==> src/rtl/serial_add_ctrl.sv <==
// Bit-serial adder sequencer: one 1-bit full adder processes two WIDTH-bit
// operands LSB first, one bit per clock, behind a start/busy/done handshake.

module full_adder (
  input  logic A_i,
  input  logic B_i,
  input  logic C_i,
  output logic S_o,
  output logic C_o
);
  assign S_o = A_i ^ B_i ^ C_i;
  assign C_o = (A_i & B_i) | (A_i & C_i) | (B_i & C_i);
endmodule

module serial_add_ctrl #(
  parameter int WIDTH = 8
) (
  input  logic             clk_i,
  input  logic             rstn_i,
  input  logic             start_i,
  input  logic [WIDTH-1:0] A_i,
  input  logic [WIDTH-1:0] B_i,
  input  logic             C_i,
  output logic             busy_o,
  output logic             done_o,
  output logic [WIDTH-1:0] S_o,
  output logic             C_o
);
  localparam int CW = (WIDTH > 1) ? $clog2(WIDTH) : 1;
  localparam logic [CW-1:0] LAST = CW'(WIDTH - 1);

  typedef enum logic [1:0] {IDLE, RUN, DONE} state_e;

  state_e           state_q;
  logic [WIDTH-1:0] a_sh_q, b_sh_q, s_sh_q, s_q;
  logic [WIDTH-1:0] s_sh_d;
  logic [CW-1:0]    cnt_q;
  logic             cy_q, c_q, busy_q, done_q;
  logic             fa_sum, fa_carry;

  full_adder u_fa (
    .A_i (a_sh_q[0]),
    .B_i (b_sh_q[0]),
    .C_i (cy_q),
    .S_o (fa_sum),
    .C_o (fa_carry)
  );

  // New sum bit enters at the MSB so the LSB-first result ends up in place.
  assign s_sh_d = WIDTH'({fa_sum, s_sh_q} >> 1);

  // NOTE: synchronous reset clears every register, including the shift
  // registers, so a reset mid-RUN leaves no stale partial result behind.
  always_ff @(posedge clk_i) begin
    if (!rstn_i) begin
      state_q <= IDLE;
      a_sh_q  <= '0;
      b_sh_q  <= '0;
      s_sh_q  <= '0;
      s_q     <= '0;
      cnt_q   <= '0;
      cy_q    <= 1'b0;
      c_q     <= 1'b0;
      busy_q  <= 1'b0;
      done_q  <= 1'b0;
    end else begin
      // NOTE: non-blocking assignments everywhere here, so every register
      // sees the pre-edge values of the others regardless of statement order.
      case (state_q)
        IDLE, DONE: begin
          done_q <= 1'b0;
          if (start_i) begin
            a_sh_q  <= A_i;
            b_sh_q  <= B_i;
            cy_q    <= C_i;
            cnt_q   <= '0;
            busy_q  <= 1'b1;
            state_q <= RUN;
          end else begin
            busy_q  <= 1'b0;
            state_q <= IDLE;
          end
        end
        RUN: begin
          a_sh_q <= a_sh_q >> 1;
          b_sh_q <= b_sh_q >> 1;
          s_sh_q <= s_sh_d;
          cy_q   <= fa_carry;
          cnt_q  <= cnt_q + CW'(1);
          if (cnt_q == LAST) begin
            s_q     <= s_sh_d;
            c_q     <= fa_carry;
            busy_q  <= 1'b0;
            done_q  <= 1'b1;
            state_q <= DONE;
          end
        end
        default: begin
          busy_q  <= 1'b0;
          done_q  <= 1'b0;
          state_q <= IDLE;
        end
      endcase
    end
  end

  assign busy_o = busy_q;
  assign done_o = done_q;
  assign S_o    = s_q;
  assign C_o    = c_q;
endmodule

==> config.mk <==
export PLATFORM = asap7
export DESIGN_NAME = serial_add_ctrl
export DESIGN_NICKNAME = d
export VERILOG_FILES = /design/src/rtl/serial_add_ctrl.sv
export SDC_FILE = /design/constraint.sdc
export NUM_CORES = 1
export LEC_CHECK = 0
export ABC_AREA = 0
export ABC_CLOCK_PERIOD_IN_PS = 213
export BUFFER_PORTS_ARGS = -buffer_cell BUFx2_ASAP7_75t_R
export CORE_MARGIN = 1
export CORE_UTILIZATION = 30
export CORNER = BC
export CTS_BUF_LIST = BUFx4_ASAP7_75t_R
export DETAILED_ROUTE_END_ITERATION = 7
export PLACE_DENSITY = 0.53
export SYNTH_ARGS = -nofsm -noshare
export SYNTH_HDL_FRONTEND = slang
export SYNTH_SLANG_ARGS = --single-unit
export TNS_END_PERCENT = 30
==> constraint.sdc <==
# times in ps, capacitances in fF
create_clock -name clk_i -period 213 [get_ports clk_i]
set_clock_uncertainty 5 [all_clocks]
set_input_delay 0 -clock clk_i [delete_from_list [all_inputs] [get_ports clk_i]]
set_output_delay 0 -clock clk_i [all_outputs]
set_load 5 [all_outputs]
[After elaboration in Yosys (flattened, before gate mapping)]
Index checks and enable logic that the tools add are counted.
Operators by class
  add/sub/neg operators: 1
  equal/unequal tests: 5
  muxes and demuxes: 14
  bitwise gates (word level): 7
  reductions and logical operators: 6
Operator list (count)
  $pmux 8 s2: 2
  $mux 8: 2
  $pmux 3 s2: 1
  $reduce_and 2->1: 3
  $mux 1: 4
  $ne 2x2->1 const B: 2
  $pmux 1 s2: 2
  $pmux 2 s2: 1
  $add 3x1->3 const B: 1
  $and 1x1->1: 3
  $eq 3x3->1 const B: 1
  $mux 3: 1
  $eq 2x1->1 const B: 1
  $eq 2x2->1 const B: 1
  $logic_not 2->1: 1
  $mux 2: 1
  $or 1x1->1: 2
  $reduce_bool 2->1: 1
  $reduce_or 2->1: 1
  $xor 1x1->1: 2
Word-level totals
  flip-flop bits (word level): 41
  input bits: 20
  output and inout port bits: 11
  word-level logic and storage cells: 43

[Depth between registers and ports, before layout]
Gate-level depths: netlist of run 1.
  word-level depth: 4
  depth in mapped cells: 5
  depth with buffers taken out: 5

[Modules after synthesis]
A second synthesis of run 1 with hierarchy kept.
Second synthesis, totals
  cell total of the unflattened synthesis: 206
  area total of the unflattened synthesis: 26.477 um^2
Modules (own cells, without submodules)
  serial_add_ctrl: times used 1, cells each 203, area each 26.127 um^2, seq. area each 11.372 um^2
  full_adder: times used 1, cells each 3, area each 0.350 um^2, seq. area each 0.000 um^2

[Worst setup path before layout of run 1]
Ideal clock, no wire load.
  path type: register to register
  start point: register busy_o (netlist name)
  end point: register cnt_q[2]
  setup time: 15.4 ps
  arrival: 137.4 ps
  data required time: 192.6 ps
  setup slack: 55.2 ps
  stages on the path, launching flop included: 5
  path buffers: 1
  period minus slack after synthesis: 157.8 ps
  path through: DFFHQNx1 INVx1 BUFx2 AO31x2 AND4x2
RTL lines
  to (signal assigned): line 89  | cnt_q <= cnt_q + CW'(1);
  to (decl): line 37  | logic [CW-1:0] cnt_q;

[Worst setup path in the final report of run 1]
  start point: register busy_q (netlist: busy_o)
  end point: output busy_o
RTL lines
  from (decl): line 38  | logic cy_q, c_q, busy_q, done_q;
  from (signal assigned): line 64  | busy_q <= 1'b0;
  from (signal assigned): line 77  | busy_q <= 1'b1;
  from (signal assigned): line 80  | busy_q <= 1'b0;
  to (decl): line 24  | output logic busy_o,
No word-level cell between the ends.

==> flow_results.org, run 1 <==
** Outcome
- Result of the run :: finished clean

** Cells and area
- Number of antenna repair diodes :: 0
- For this run, the post-layout net count is 288.
- Compared with the post-synthesis result, the final layout area differs by 25.0%.
- After filler insertion, the fill cell instance count of the layout stands at 457.
- Reg area :: 11.4 µm²
- Area of the multi-input gates :: 11.6 µm²
- In the final layout, the share of cells above drive strength 1 is 54.9%.

** Detailed routing
- Detail-routed via count per cell :: 6.14
- Number of iterations in the first detailed-routing pass :: 2
- Number of nets with antenna violations after detailed routing :: 0
- Post-DR wirelength/cell :: 1.62 µm
- The routed design has 545 µm of wire.
- For this block, the initial DRC count from the detailed router was 60.
- After detailed routing, the number of remaining DRC violations is 0.
- Total number of vias :: 2062

** Critical path
- The worst register-to-register path ends at s_sh_q[6].
- Arrival @ worst endpoint :: 189 ps
- CP Data Required Time :: 208 ps
- Worst reg2reg path startpoint :: busy_o
- For the worst flop-to-flop path, the logic depth is 4.
- The worst setup path is launched from a register.
- Register-to-Register Setup Slack :: 29 ps
- The critical path is of the register to primary output type.
- Worst-path fanout max :: 25
- The worst setup path is captured at a primary output.

** Global routing
- Entering global routing, the biggest net connects 40 pins.
- The first global-routing pass estimated 888 µm of wire.
- Global-route usage over all layers :: 5.42%
- Total congestion overflow :: 0
- The via count of the first global-routing pass is 2004.

** Power and ir drop
- Sequential cells account for 52.6% of the total power.
- Of the total power, the share spent switching nets is 27.5%.
- Power spent charging and discharging nets :: 0.000157 W
- Combinational logic is responsible for 17.8% of the overall power.
- Largest voltage drop on the vdd net :: 4.99 mV
- The share of total power dissipated in the clock network is 29.6%.
- In this run the static leakage power is 20.5 nW.
- The internal portion of the total power is 0.000413 W.
- Power per cell area :: 17200 nW/µm²
- The design draws 0.000570 W.

** Timing
- In the final timing run, aggregate negative setup slack is 0 ps.
- Setup repair after global routing left no endpoint under its margin.
- Final Max Tran Viols :: 0
- Relative slew slack :: 69.4%
- The number of hold-slack violations in the final timing report came to 0.
- After layout, the worst path uses 91.3% of the clock period.
- Setup violations remaining at the end of the flow were counted as 0.
- Final critical path time including I/O delays and setup :: 194 ps
- Max frequency :: 5140 MHz
- For the pin with the worst max-slew slack, the measured transition is 97.8 ps.

** Clock tree
- Clock-pin slew was measured on the worst setup and hold paths at 19 ps.
- Count of hold-fix buffers inserted at cts :: 39
- The clock reaches the later pin of the worst-skew pair after 43 ps.
- The root buffer cell chosen for the clock tree is BUFx4.
- Buffers added to address setup during post-CTS repair amount to 0.
- For this design, the sink count on the clock tree is 39.
- TritonCTS built the clock tree.
- In this run, CTS created clock tree buffers numbering 5.
- CTS H-tree lvls :: 2
- Number of buffers between clock root and the deepest sink :: 2
- The number of gates resized after CTS was 0.

** Die
- Number of cell rows :: 34
- From left edge to right edge, the die measures 11.4 µm.
- Chip Height :: 11.4 µm
- After floorplanning, the core was sized to cover 85.8 µm².
- Number of placed I/O pins :: 31
- The floorplan step defined a die boundary enclosing 130 µm².
- For this configuration, the core starts out at a cell density of 30.9%.

** Synthesis
- Post-Synthesis Cell Area :: 26.5 µm²
- The cell count after synthesis came out at 206.
- A synthesized cell averages 0.128 µm².
- In this run, distinct cell masters in the synthesized netlist total 23.
- For this run, the number of Yosys warnings is 1.
- #FFs+latches synth :: 39
- After synthesis, flip-flops and latches occupy 43.0% of the total area.
- Synthesis produced a netlist with a net count of 227.

** Placement
- At the end of routability-driven placement, the weighted congestion stood at 0.507.
- Total of buffers placed on input and output ports :: 30
- The HPWL after detailed placement is 344 µm.

** Min path
- Hold Startpoint :: rstn_i
- Terminating pin of the worst hold path :: cnt_q[0]
- The worst hold path passes through 2 cells.
- Hold WC Path Type :: input pin to register

** Run
- Max-cap violations in this run came to 0.
## layout by cell type, fill, tap and decap left out, drive strengths merged
cell type and instances:
NAND2 3, AND4 5, OA31 1, AND3 4
AO32 15, FA 1, BUF 80, DFFHQN 39
INV 44, OR4 9, OR3 2, AO31 1
OA21 19, AO21 7, AND2 2, OA211 35
NOR2 1
## area by class of cell
type / instances / share of cell area, %
Timing Repair Buffer: 75 / 16.8
Tap cell: 68 / 5.99
Clock buffer: 5 / 1.54
Inverter: 41 / 5.42
Clock inverter: 3 / 0.705
Sequential cell: 39 / 34.4
Multi-Input combinational cell: 105 / 35.2
## cell families (layout without fill, tap and decap cells)
logic type	Yosys count	after routing	share of synthesized area, %
compound gates	78	78	33.4
buf+inv	62	124	13.1
flops	39	39	43.0
simple gates	26	26	9.81
fa+ha+maj	1	1	0.771
## metal layers
layer / global-route usage (%) / wire length, µm / up-vias
M3: 10.8 / 265 / 100
M7: 0 / 0 / -
M6: 0 / 0 / 0
M5: 1.62 / 14 / 0
M2: 11.9 / 223 / 1089
M4: 2.14 / 41 / 19
M1: - / - / 854
## cell usage after synthesis
master / number / share of area, %
OA211x2: 35 / 15
OA21x2: 19 / 7.3
BUFx3: 1 / 0.33
AND4x1: 3 / 1.2
AND3x1: 4 / 1.3
INVx1: 41 / 6.8
OR4x1: 7 / 2.7
AO32x1: 15 / 6.6
OA31x2: 1 / 0.83
BUFx6f: 1 / 0.55
OR3x4: 1 / 0.50
FAx1: 1 / 0.77
OR4x2: 2 / 0.88
AO21x1: 7 / 2.3
OR3x2: 1 / 0.39
DFFHQNx1: 39 / 43
AO31x2: 1 / 0.88
AND2x2: 2 / 0.66
BUFx2: 18 / 5.0
BUFx4f: 1 / 0.44
NOR2x1: 1 / 0.33
NAND2x1: 3 / 0.99
AND4x2: 2 / 0.88
## power by group through the flow
stage	Sequential (W)	Combinational, W	Clock [W]
detailed placement	0.000310	0.0000861	0
global placement	0.000310	0.0000864	0
finish	0.000300	0.000102	0.000169
CTS	0.000300	0.000102	0.000170
global route	0.000300	0.000107	0.000178
floorplan	0.000310	0.0000734	0
## state kept, by name, indices dropped and copies added (netlist names)
register / count
a_sh_q: 8
cnt_q: 3
cy_q: 1
C_o: 1
b_sh_q: 8
state_q: 1
busy_o: 1
s_sh_q: 7
S_o: 8
done_o: 1
## worst max-delay path by stage
stage	slack [ps]	depth (start not counted)	end	from
3_5_place_dp	28	4	s_sh_q[2]	busy_o
5_1_grt	13	3	busy_o	busy_o
2_1_floorplan	55	4	cnt_q[2]	busy_o
4_1_cts	19	3	busy_o	busy_o
6_report	19	3	busy_o	busy_o
3_3_place_gp	28	4	s_sh_q[1]	busy_o
## stage by stage
step | hold slack [ps] | setup WS (ps) | util (%) | std cells | instance area [µm²]
2_1_floorplan | 10.3 | 55.2 | - | 206 | 26.5
3_3_place_gp | 24.2 | 28.4 | 34.4 | 289 | 29.5
3_5_place_dp | 24.3 | 27.8 | 34.4 | 289 | 29.5
4_1_cts | 1.60 | 19.3 | 38.6 | 336 | 33.1
5_1_grt | 1.32 | 13.1 | 38.6 | 336 | 33.1
6_report | 1.50 | 18.6 | 38.6 | 336 | 33.1
## worst max-delay path, stage by stage, from the launching register on
cell and delay (ps):
DFFHQNx1 54, INVx1 29, BUFx3 35, BUFx2 27
(Power assumes the default switching activity.)
==> run 2, diff against run 1 <==
--- a/config.mk
+++ b/config.mk
@@ -11,9 +11,8 @@
 export CORE_MARGIN = 1
 export CORE_UTILIZATION = 30
 export CORNER = BC
-export CTS_BUF_LIST = BUFx4_ASAP7_75t_R
+export CTS_BUF_LIST = BUFx8_ASAP7_75t_R
 export DETAILED_ROUTE_END_ITERATION = 7
-export PLACE_DENSITY = 0.53
 export SYNTH_ARGS = -nofsm -noshare
 export SYNTH_HDL_FRONTEND = slang
 export SYNTH_SLANG_ARGS = --single-unit
==> run 2 against run 1 <==
  * Critical path type is now register to register
  * Sequential share of layout area down 0.27 points
  * Non-clock buffer count down 2
  * Global-route usage down 0.21 points
  * Die area unchanged
  * Via count up 4.6%
==> flow_results.org, run 2 (synthesis results as in run 1) <==
** Outcome
- Result of the run :: finished clean

** Cells and area
- Number of antenna repair diodes :: 0
- In the final layout, the share of cells above drive strength 1 is 54.5%.
- Reg area :: 11.4 µm²
- The library cells used most frequently in the layout, excluding fill and tap cells, are BUFx2 (68), INVx1 (41), DFFHQNx1 (39).
- Leading cell type in the layout, fill and taps excluded :: BUFx2
- The layout has 440 filler cells.
- The net count of the finished layout is 286.
- Area overhead of the layout relative to synthesis :: 26.0%
- Area of the multi-input gates :: 11.6 µm²

** Placement
- Minimum setup slack after placement :: 32.0 ps
- Total of buffers placed on input and output ports :: 30
- Final HPWL DP :: 326 µm
- Routability-driven placement finished with a final weighted congestion of 0.524.

** Power and ir drop
- Internal Pwr Total :: 0.000462 W
- Summed over all nets, the switching power comes to 0.000151 W.
- Largest voltage drop on the vdd net :: 5.09 mV
- Part of the power in the clock network :: 34.2%
- Combinational share of power :: 16.7%
- In this run the static leakage power is 20.8 nW.
- Of the total power, the share spent switching nets is 24.7%.
- Power per cell area :: 18400 nW/µm²
- Sequential group share of total power :: 49.1%

** Timing
- Max frequency :: 5050 MHz
- Setup repair after global routing left no endpoint under its margin.
- The final count of pins violating max slew was 0.
- Setup slack closes at 14.8 ps.
- Setup violations remaining at the end of the flow were counted as 0.
- Relative slew slack :: 70.6%
- The tightest hold path in the finished design has a slack of 6.04 ps.
- Final hold violation count :: 0
- At the pin with the least slew margin, the transition time is 94.2 ps.
- Final Cycle Share :: 93.1%
- Final-layout setup total negative slack :: 0 ps
- Final critical path time including I/O delays and setup :: 198 ps

** Die
- Once the floorplan was initialized, standard cells occupied 30.9% of the core.
- Overall die area :: 130 µm²
- Chip width :: 11.4 µm
- Std-Cell Core Area :: 85.8 µm²
- Number of cell rows :: 34
- Number of placed I/O pins :: 31
- Chip Height :: 11.4 µm

** Detailed routing
- The first detailed-routing pass ran for 4 iterations.
- Number of design-rule violations left by the first detailed-router iteration :: 67
- Number of nets with antenna violations after detailed routing :: 0
- Post-DR wirelength/cell :: 1.59 µm
- DRC viols :: 0
- Summing over every cut layer, the via total after detailed routing is 2157.
- The final layout contains routed wiring with a total length of 532 µm.
- Detail-routed via count per cell :: 6.46

** Critical path
- Arrival @ worst endpoint :: 223 ps
- Critical setup path kind :: register to register
- CP Data Required Time :: 238 ps
- Critical Path Start Type :: register
- Sequence of cells on the critical path :: BUFx6f, NAND2x1, OA211x2, OA21x2, BUFx2
- The slowest stage of the critical path is the NAND2x1 cell.
- The largest single stage delay on the critical path is 53 ps.
- Path depth of the worst reg2reg path :: 5
- Endpoint kind of the worst setup timing path :: register
- Along the worst path, the maximum fanout reaches 33.

** Global routing
- The via count of the first global-routing pass was 2041.
- Pin count of the biggest net entering global routing :: 40
- Global-route wire length before repair :: 877 µm
- Global-route usage over all layers :: 5.22%
- Total congestion overflow :: 0

** Clock tree
- Sinks on the clock net :: 39
- The number of clock buffers added by TritonCTS is 5.
- For the worst-skew pair, the clock arrives at the later sink with an insertion delay of 36 ps.
- The clock tree synthesis step divided the H-tree into 2 levels.
- Clock-pin slew on the worst setup and hold paths :: 12 ps
- Number of buffers between clock root and the deepest sink :: 2
- After clock tree synthesis, the setup repair step added 0 buffers.
- Cell at the root of the clock tree :: BUFx8
- TritonCTS built the clock tree.

** Min path
- Counting instances, the worst hold path has a depth of 3.
- Hold WC Path Type :: input pin to register

** Run
- Across the run, the number of max-cap violations was 0.
## run 2: worst paths after layout
| path | from | end | slack [ps] |
|---|---|---|---|
| hold reg to reg | done_o | done_o | 43 |
| hold / removal | start_i | busy_o | 6 |
| setup / recovery | busy_o | a_sh_q[7] | 15 |
| setup reg to reg | busy_o | a_sh_q[7] | 15 |
## run 2: cell type report
type                            count  share of cell area [%]
Multi-Input combinational cell    105                    34.9
Sequential cell                    39                    34.1
Timing Repair Buffer               73                    16.5
Tap cell                           68                    5.95
Inverter                           41                    5.38
Clock buffer                        5                    2.62
Clock inverter                      3                   0.525
## run 2: power by group through the flow
stage               Combinational, W  Clock (W)  Sequential (W)
floorplan                  0.0000734          0        0.000310
global placement           0.0000868          0        0.000309
detailed placement         0.0000869          0        0.000310
CTS                         0.000102   0.000212        0.000301
global route                0.000107   0.000219        0.000302
finish                      0.000103   0.000210        0.000301
## run 2: worst max-delay path: cells and delay by family (launching register included)
kind	cells	cell delay (ps)
DFF	1	40
and+or+nand+nor	1	53
buffers and inverters	2	35
AOI/OAI and AO/OA	2	46
## run 2: timing repair
item / in CTS / in global routing
gates resized for setup: 0 / 0
hold buffers: 38 / 0
hold endpoints to repair: 17 / 0
## run 2: through the flow
step                std cells  util [%]  power, W  cell area [µm²]
global placement          288      34.4  0.000396             29.5
detailed placement        288      34.4  0.000396             29.5
CTS                       334      38.9  0.000615             33.3
floorplan                 206         -  0.000383             26.5
global route              334      38.9  0.000628             33.3
finish                    334      38.9  0.000614             33.3
## run 2: per-layer routing
metal	GRT usage (%)	part of all wire, %	wire, µm
M2	11.3	40	214
M5	1.23	2.6	14
M7	0	0	0
M4	2.24	8.8	47
M3	10.6	48	255
M6	0	0	0
==> run 3, diff against run 2 <==
--- a/config.mk
+++ b/config.mk
@@ -13,6 +13,9 @@
 export CORNER = BC
 export CTS_BUF_LIST = BUFx8_ASAP7_75t_R
 export DETAILED_ROUTE_END_ITERATION = 7
+export REMOVE_ABC_BUFFERS = 1
+export SKIP_CTS_REPAIR_TIMING = 1
+export SLEW_MARGIN = 5
 export SYNTH_ARGS = -nofsm -noshare
 export SYNTH_HDL_FRONTEND = slang
 export SYNTH_SLANG_ARGS = --single-unit
==> run 3 against run 2 <==
  * Maximum frequency rose by 11%
  * Clock power is 10% higher
  * Non-clock buffer count shrank 1
  * Sequential share of layout area shrank 0.060 points
  * Critical path depth down 1
  * Register-to-register slack better by 19 ps
  * Wire length shrank 1.3%
  * Sequential power barely moved
  * Critical path type unchanged
  * Critical endpoint is now S_o[2]
  * Highest routed layer unchanged
==> flow_results.org, run 3 (synthesis results as in run 1) <==
** Outcome
- The flow ran to the end, and the final reports show no timing, DRC or antenna violations.

** Timing
- Setup repair after global routing left no endpoint under its margin.
- Relative slew slack :: 70.0%
- The worst path uses 84.0% of the clock period.
- Timing would allow up to 5590 MHz.
- Transition time at the pin with the least slew margin :: 96.0 ps
- Final-layout setup total negative slack :: 0 ps
- Final Setup Violations :: 0
- Final Max Tran Viols :: 0
- The number of hold-slack violations in the final timing report is 0.
- Subtracting the final worst setup slack from the clock period gives 179 ps.

** Cells and area
- Share of layout cells above drive strength 1 :: 54.3%
- The repair_antennas step left the layout with diodes totalling 0.
- Across the whole layout, storage elements account for 11.4 µm².
- The top cell types in the final layout, fill and taps aside, are BUFx2 (67), INVx1 (41), DFFHQNx1 (39).
- The layout has 427 filler cells.
- At the end of the flow, the number of nets in the layout was 285.
- Leading cell type in the layout, fill and taps excluded :: BUFx2
- In the final layout, the multi-input gates occupy 11.6 µm².
- Area overhead of the layout relative to synthesis :: 26.2%

** Detailed routing
- Number of design-rule violations left by the first detailed-router iteration :: 62
- After detailed routing, the M4 layer carries 33 µm of wire.
- Across all layers, the routed design uses 2089 vias.
- Using the TritonRoute via totals, the vias-per-cell ratio works out to 6.27.
- Total length of routed M3 wires :: 255 µm
- The count of nets left with antenna violations once routing finished came out at 0.
- For this block, wires on M2 add up to 220 µm.
- Post-DR wirelength/cell :: 1.58 µm
- The routed design has 525 µm of wire.
- The pre-antenna-repair detailed-routing pass consisted of 3 iterations.
- DRC viols :: 0

** Die
- The die covers 130 µm².
- After floorplanning, the core was divided into 34 placement rows.
- Chip width :: 11.4 µm
- Number of placed I/O pins :: 31
- Chip Height :: 11.4 µm
- The initial utilization of the core area, before any placement, comes to 30.9%.
- The total area inside the core boundary comes to 85.8 µm².

** Critical path
- Endpoint kind of the worst setup timing path :: register
- Critical setup path kind :: register to register
- Data on the critical path is required at its endpoint by 237 ps.
- In this run the worst path has a maximum fanout of 31.
- Critical Path Start Type :: register
- Data on the critical path arrives at its endpoint at 203 ps.

** Clock tree
- CTS H-tree lvls :: 2
- Clock network latency to the later pin of the worst-skew pair :: 37 ps
- Cell at the root of the clock tree :: BUFx8
- TritonCTS clock tree :: done
- Number of buffers between clock root and the deepest sink :: 2
- Sinks on the clock net :: 39
- Clock-pin slew was measured on the worst setup and hold paths at 13 ps.
- Number of CTS-inserted buffers :: 5

** Min path
- The path class of the tightest hold or removal check is input pin to register.

** Global routing
- The via count of the first global-routing pass is 1919.
- The first global-routing pass estimated 834 µm of wire.
- Pin count of the biggest net entering global routing :: 40
- The total overflow left after global routing is 0.
- Global routing used 5.09% of the available tracks.

** Power and ir drop
- Summing internal, switching and leakage power gives 0.000634 W.
- Largest voltage drop on the vdd net :: 3.21 mV
- The analysis attributes to cell leakage a power of 20.9 nW.
- Power per cell area :: 19000 nW/µm²

** Placement
- Total of buffers placed on input and output ports :: 30
- Final HPWL DP :: 326 µm
- Weighted congestion at the end of routability-driven global placement :: 0.507

** Run
- Max-Cap Viols :: 0
-- run 3: final timing paths --
path           start   endpoint  slack (ps)  cells past startpoint
max           busy_o     S_o[2]          34                      4
min          start_i  b_sh_q[7]         0.9                      4
max reg2reg   busy_o     S_o[2]          34                      4
min reg2reg   done_o     done_o          41                      2
-- run 3: stage by stage --
step / hold WS [ps] / setup WS, ps / utilization, % / instance area (µm²) / cells
after detailed placement: 23.4 / 29.6 / 34.4 / 29.5 / 288
after floorplan: -4.77 / -70.7 / - / 24.8 / 185
after global routing: 1.03 / 26.5 / 38.9 / 33.4 / 333
after global placement: 23.5 / 31.4 / 34.4 / 29.5 / 288
final: 0.896 / 34.0 / 38.9 / 33.4 / 333
after CTS: -16.2 / 33.9 / 35.8 / 30.7 / 296
-- run 3: cell type report --
| cell class | count | share of cell area (%) |
|---|---|---|
| Sequential cell | 39 | 34.0 |
| Inverter | 41 | 5.37 |
| Multi-Input combinational cell | 105 | 34.8 |
| Timing Repair Buffer | 72 | 16.3 |
| Clock buffer | 6 | 3.14 |
| Tap cell | 68 | 5.94 |
| Clock inverter | 2 | 0.393 |
-- run 3: routing by layer --
metal	GRT usage, %	up-vias	part of all wire (%)
M1	-	848	-
M2	10.9	1124	42
M3	10.0	88	49
M4	2.11	29	6.3
M5	1.79	0	2.9
M6	0	0	0
M7	0	-	0
-- run 3: worst max-delay path, stage by stage (launching register included) --
cell,delay [ps]
DFFHQNx1,53
INVx1,15
BUFx6f,21
AND4x1,44
OA211x2,27
-- run 3: power by group --
| part | internal [W] | switching [W] | total (W) |
|---|---|---|---|
| clock network | 0.000131 | 0.0000994 | 0.000231 |
| logic | 0.0000552 | 0.0000459 | 0.000101 |
| registers | 0.000296 | 0.00000597 | 0.000302 |
| total | 0.000482 | 0.000151 | 0.000634 |
